File: src/rtl/period_capture.sv
// Input-capture timer: measures the number of clk cycles between successive
// synchronized rising edges of sig_in, with a valid strobe and a stall timeout.
module period_capture #(
  parameter int WIDTH = 24
) (
  input  logic             clk,
  input  logic             reset,
  input  logic             en,
  input  logic             sig_in,
  output logic [WIDTH-1:0] period,
  output logic             valid,
  output logic             timeout,
  output logic             locked,
  output logic [1:0]       state_dbg
);

  typedef enum logic [1:0] {
    IDLE    = 2'd0,
    MEASURE = 2'd1,
    TIMEOUT = 2'd2
  } state_t;

  localparam logic [WIDTH-1:0] CNT_MAX = '1;
  localparam logic [WIDTH-1:0] CNT_ONE = WIDTH'(1);

  state_t           r_state;
  logic             r_s1;
  logic             r_s2;
  logic             r_s3;
  logic [WIDTH-1:0] r_cnt;
  logic             w_rise;

  // r_s3 only remembers the previous synchronized level for edge detection.
  assign w_rise = r_s2 & ~r_s3;

  always_ff @(posedge clk or negedge reset) begin
    if (!reset) begin
      r_s1    <= 1'b0;
      r_s2    <= 1'b0;
      r_s3    <= 1'b0;
      r_state <= IDLE;
      r_cnt   <= '0;
      period  <= '0;
      valid   <= 1'b0;
    end else begin
      r_s1  <= sig_in;
      r_s2  <= r_s1;
      r_s3  <= r_s2;
      valid <= 1'b0;
      if (!en) begin
        r_state <= IDLE;
        r_cnt   <= '0;
      end else begin
        case (r_state)
          IDLE: begin
            if (w_rise) begin
              r_state <= MEASURE;
              r_cnt   <= CNT_ONE;
            end else begin
              r_cnt <= '0;
            end
          end
          MEASURE: begin
            // An edge arriving with the counter saturated still captures.
            if (w_rise) begin
              period <= r_cnt;
              valid  <= 1'b1;
              r_cnt  <= CNT_ONE;
            end else if (r_cnt == CNT_MAX) begin
              r_state <= TIMEOUT;
            end else begin
              r_cnt <= r_cnt + 1'b1;
            end
          end
          TIMEOUT: begin
            if (w_rise) begin
              r_state <= MEASURE;
              r_cnt   <= CNT_ONE;
            end
          end
          default: begin
            r_state <= IDLE;
            r_cnt   <= '0;
          end
        endcase
      end
    end
  end

  assign locked    = (r_state == MEASURE);
  assign timeout   = (r_state == TIMEOUT);
  assign state_dbg = r_state;

endmodule

File: config.mk
export PLATFORM = asap7
export DESIGN_NAME = period_capture
export DESIGN_NICKNAME = d
export VERILOG_FILES = /design/src/rtl/period_capture.sv
export SDC_FILE = /design/constraint.sdc
export NUM_CORES = 1
export LEC_CHECK = 0
export BUFFER_PORTS_ARGS = -buffer_cell BUFx4_ASAP7_75t_R
export CAP_MARGIN = 30
export CORE_ASPECT_RATIO = 1.4
export CORE_UTILIZATION = 40
export CORNER = BC
export CTS_BUF_LIST = BUFx8_ASAP7_75t_R
export DETAILED_ROUTE_END_ITERATION = 7
export GPL_TIMING_DRIVEN = 0
export PLACE_DENSITY = 0.58
export SYNTH_ARGS = -nofsm -noshare
export SYNTH_HDL_FRONTEND = slang
export SYNTH_SLANG_ARGS = --single-unit
File: constraint.sdc
# times in ps, capacitances in fF
create_clock -name clk -period 270 [get_ports clk]
set_input_delay 27 -clock clk [delete_from_list [all_inputs] [get_ports clk]]
set_output_delay 27 -clock clk [all_outputs]
set_load 2 [all_outputs]
After elaboration in Yosys (flattened, before gate mapping)
Cells that the tools add are included.
{ "totals": {"reg_bits": 54, "latchBits": 0, "ram_bits": 0, "romBits": 0, "input_bits": 4, "out_inout_bits": 29, "n_memories": 0} }
{ "op_classes": {"add_sub_neg": 1, "n_mul": 0, "div": 0, "magnitude_cmp": 0, "eq_ne": 8, "shift": 0, "n_mux": 14, "bitwise_logic": 2, "n_reduce_logical": 5} }
{ "ops": {"columns": ["op", "n"], "rows": [
  ["$mux W24", 4],
  ["$pmux W24 S3", 1],
  ["$add A24 B1 Y24 const B", 1],
  ["$eq A24 B24 Y1 const B", 1],
  ["$ne A3 B2 Y1 const B", 3],
  ["$mux W2", 4],
  ["$reduce_and A3 Y1", 2],
  ["$mux W1", 4],
  ["$ne A4 B4 Y1 const B", 1],
  ["$pmux W2 S2", 1],
  ["$ne A3 B3 Y1 const B", 1],
  ["$eq A2 B1 Y1 const B", 1],
  ["$eq A2 B2 Y1 const B", 1],
  ["$logic_not A2 Y1", 1],
  ["$reduce_and A2 Y1", 1],
  ["$reduce_or A2 Y1", 1],
  ["$and A1 B1 Y1", 1],
  ["$not A1 Y1", 1]
]} }

Logic depth before layout (Yosys ltp)
{ "depth": {"depth_word": 5, "depth_mapped": 8, "ltp_nobuf": 6} }

Worst setup path before layout
No wires, ideal clock.
{ "synth_path": {"path_type": "register to register", "startpoint": "reg r_cnt[0]", "endpoint": "reg r_cnt[5]", "setup_ps": 5.2, "arrival_ps": 205.0, "required_ps": 264.8, "path_slack_ps": 59.8, "stages_incl_launch_ff": 7, "n_path_buf": 1, "path_cell_list": "DFFASRHQNx1 OR5x1 BUFx6f OR3x2 OR4x2 AND5x1 AO21x2"} }
{ "synth_via": {"elab_chain_len": 5, "elab_cells_between_ends": 8, "classes_between": "add/sub (1); eq/ne (2); mux (4); reduce/logical (1)"} }
{ "synth_rtl": {"columns": ["element", "line_no", "text"], "rows": [
  ["start, declared", "30", "logic [WIDTH-1:0] r_cnt;"],
  ["start signal, assigned", "72", "r_cnt <= r_cnt + 1'b1;"],
  ["$add A24 B1 Y24", "72", null],
  ["$mux W24", "69", "end else if (r_cnt == CNT_MAX) begin"],
  ["$mux W24", "65", "if (w_rise) begin"],
  ["$pmux W24 S3", "54", "case (r_state)"],
  ["$mux W24", "50", "if (!en) begin"]
]} }
Parallel ways exist; a longest one is shown, timed or not. The select of a mux whose other input is x is not followed.
A chain may end at the register's enable or synchronous reset.

Worst setup path in the final report
Ends and elaborated chain as after synthesis.

==> summary.md <==
| Metric | Value |
|---|---|
| Total power | 690 µW |
| Routed M2 length | 300 µm |
| Status | complete, but fails checks |
| Crit path DAT | 265 ps |
| Die Width | 10.6 µm |
| Synth-to-layout area growth | 22.3% |
| WL M3 | 432 µm |
| CTS tree | done |
| Failing checks | hold timing |
| First-pass iteration count of the detailed router | 3 |
| Fraction of layout cells with a size suffix above 1 | 28.9% |
| CTS Root Cell | BUFx8 |
| Crit Path Class | flip-flop to flip-flop |
| Row cnt | 44 |
| Final Skew | 2.73 ps |
| F_max | 4350 MHz |
| Nets | 390 |
| First-pass GRT wire length | 1320 µm |
| Max Buffers Root-to-Sink | 2 |
| Crit path buffers/inverters | 1 |
| Vias/cell | 6.04 |
| Worst Path Max Fanout | 8 |
| Peak VDD IR | 4.15 mV |
| Highest routed layer | M5 |
| Per-cell routed wire length | 1.69 µm |
| Max incr delay on CP | 55 ps |
| CP max stage cell | DFFASRHQNx1 |
| Worst-margin pin slew | 118 ps |
| Largest net degree at the start of global routing | 55 |
| Iter 0 DRT Violations | 52 |
| HPWL Detailed | 596 µm |
| Max Slew Vio Count | 0 |
| Postcts setup bufs | 0 |
| Period Utilization, post-route | 85.2% |
| Area of the multi-input gates | 17.8 µm² |
| Flops & latches, synth | 54 |
| Relative slew slack | 63.0% |
| Leakage | 0.0241 µW |
| Power per cell area | 13,500 nW/µm² |
| GRT Util Overall | 6.91% |
| Min Hold Slack | -0.363 ps |
| DRC Markers | 0 |
| Placer Congestion | 0.505 |
| Clk slew on worst S/H paths | 16 ps |
| Cts bufs inserted | 5 |
| Fill cells | 574 |
| Port bufs | 31 |
| Starting Density | 41.0% |
| Total global routing overflow | 0 |
| Final ANT Viol Nets | 0 |
| Die Area | 150 µm² |
| RR Startpoint | r_cnt[0]$_DFFE_PN0P_ |
| Minimum clock period | 230 ps |
| RSZ-0062 raised after global routing | no |
| FFs w/ async S/R, synth | 100% |
| Synth Cell Area | 41.8 µm² |
| Yosys cell types | 32 |
| Cells along the critical path | OR5x1 -> BUFx6f -> OR3x2 -> OR4x2 -> AND5x1 -> AO21x2 |
| M4 routed WL | 47 µm |
| Warnings from Yosys | 1 |
| Total inserted antenna cells | 0 |
| H-tree depth | 2 |
| Sequential cell area | 20.5 µm² |
| CP Launch Point | r_cnt[0]$_DFFE_PN0P_ |
| Clk sinks | 54 |
| Max-Cap Viols | 0 |
| Syn avg cell area | 0.142 µm² |
| Data required time of the worst path | 305 ps |
| Dominant synthesized flop cell | DFFASRHQNx1 |
| Placed cell areas | 49.8 µm² |
| Tightest Hold Check Type | input pin to async pin |
| CP Capture Type | flip-flop |
| Die height | 14.1 µm |
| Final setup viols | 0 |
| Final Cell Area | 51.1 µm² |
| Worst-Skew Late Latency | 38 ps |
| I/O pins | 33 |
| DRT Wirelength | 801 µm |
| Number of global-route vias before repair | 2,744 |
| Hold Fails Final Rpt | 1 |
| Total Neg Setup Slack | 0 ps |
| Core Box Area | 102 µm² |
| Via Count | 2,869 |
| Post-synthesis sequential area ratio | 49.0% |
| Most frequent cells in the layout | DFFASRHQNx1 (54), TIEHIx1 (54), INVx1 (46) |
| Cells after synthesis | 294 |
| CP startpoint kind | flip-flop |
| CP top delay family | simple AND/OR/NAND/NOR gates |
-- sequential cells by signal, summed over array words and instances (netlist names) --
| register | flops |
|---|---|
| r_s1 | 1 |
| r_s3 | 1 |
| r_s2 | 1 |
| r_cnt | 24 |
| period | 24 |
| valid | 1 |
| state_dbg | 2 |
-- cell type report --
type / count / share of cell area, %
buffer: 18 / 2.82
clock buffer: 6 / 2.05
clock inverter: 2 / 0.285
inverter: 46 / 3.94
multi-input combinational: 175 / 34.9
sequential: 54 / 40.1
tap: 88 / 5.02
tie: 54 / 4.62
timing repair buffer: 32 / 6.33
-- worst reg2reg max path, stage delays in order, from the launching register on --
cell	delay, ps
DFFASRHQNx1	55
OR5x1	36
BUFx6f	17
OR3x2	34
OR4x2	43
AND5x1	24
AO21x2	17
-- power by group --
group | total (µW) | switching, µW | internal, µW
Clock | 204 | 99.5 | 105
Combinational | 207 | 92.1 | 115
Sequential | 278 | 12.4 | 266
-- per-stage QoR --
stage	hold slack [ps]	utilization (%)	instances	worst slack (ps)
floorplan	10.1	-	347	59.8
global placement	31.0	48.9	466	42.6
detailed placement	31.3	48.9	466	42.5
CTS	3.14	50.1	475	40.3
global route	2.65	50.1	475	32.9
finish	-0.363	50.1	475	39.9
-- synth_stat cells, types with 3 or more instances --
library cell | instances | share of area [%]
DFFASRHQNx1 | 54 | 49
INVx1 | 46 | 4.8
NAND2x1 | 30 | 6.3
AO21x1 | 29 | 6.1
OA21x2 | 26 | 6.4
AOI22x1 | 13 | 4.5
BUFx2 | 13 | 2.3
OR4x1 | 11 | 2.7
AO32x1 | 9 | 2.5
OR2x2 | 9 | 1.9
AND2x2 | 8 | 1.7
NOR2x1 | 7 | 1.5
OR3x1 | 5 | 1.0
BUFx3 | 4 | 0.84
AOI21x1 | 3 | 0.84
OAI21x1 | 3 | 0.84
OR4x2 | 3 | 0.84
-- routing by layer --
layer / GRT usage, % / vias up
M3: 15.3 / 104
M5: 1.83 / 0
M2: 14.3 / 1620
M6: 0 / 0
M7: 0 / -
M1: - / 1125
M4: 1.89 / 20
-- worst paths after layout --
kind                       cells after the start                       end  slack (ps)
max in group asynchronous                      1  state_dbg[1]$_DFFE_PN0P_         238
max reg2reg                                    6      r_cnt[5]$_DFFE_PN0P_          40
min in group clk                               2            r_s1$_DFF_PN0_           3
min                                            1    period[11]$_DFFE_PN0P_        -0.4
min reg2reg                                    1            r_s2$_DFF_PN0_          31
max                                            6      r_cnt[5]$_DFFE_PN0P_          40
-- kinds of logic after synthesis --
family	synth area share, %
compound gates	23.3
simple gates	19.4
flops	49.0
other cells	0.105
buf+inv	8.27
-- repair_timing --
| action | CTS | global route |
|---|---|---|
| endpoints found under the hold margin | 1 | 0 |
| gates resized for setup | 0 | 0 |
| hold buffers | 1 | 0 |
Power figures use the tool's default switching activity.
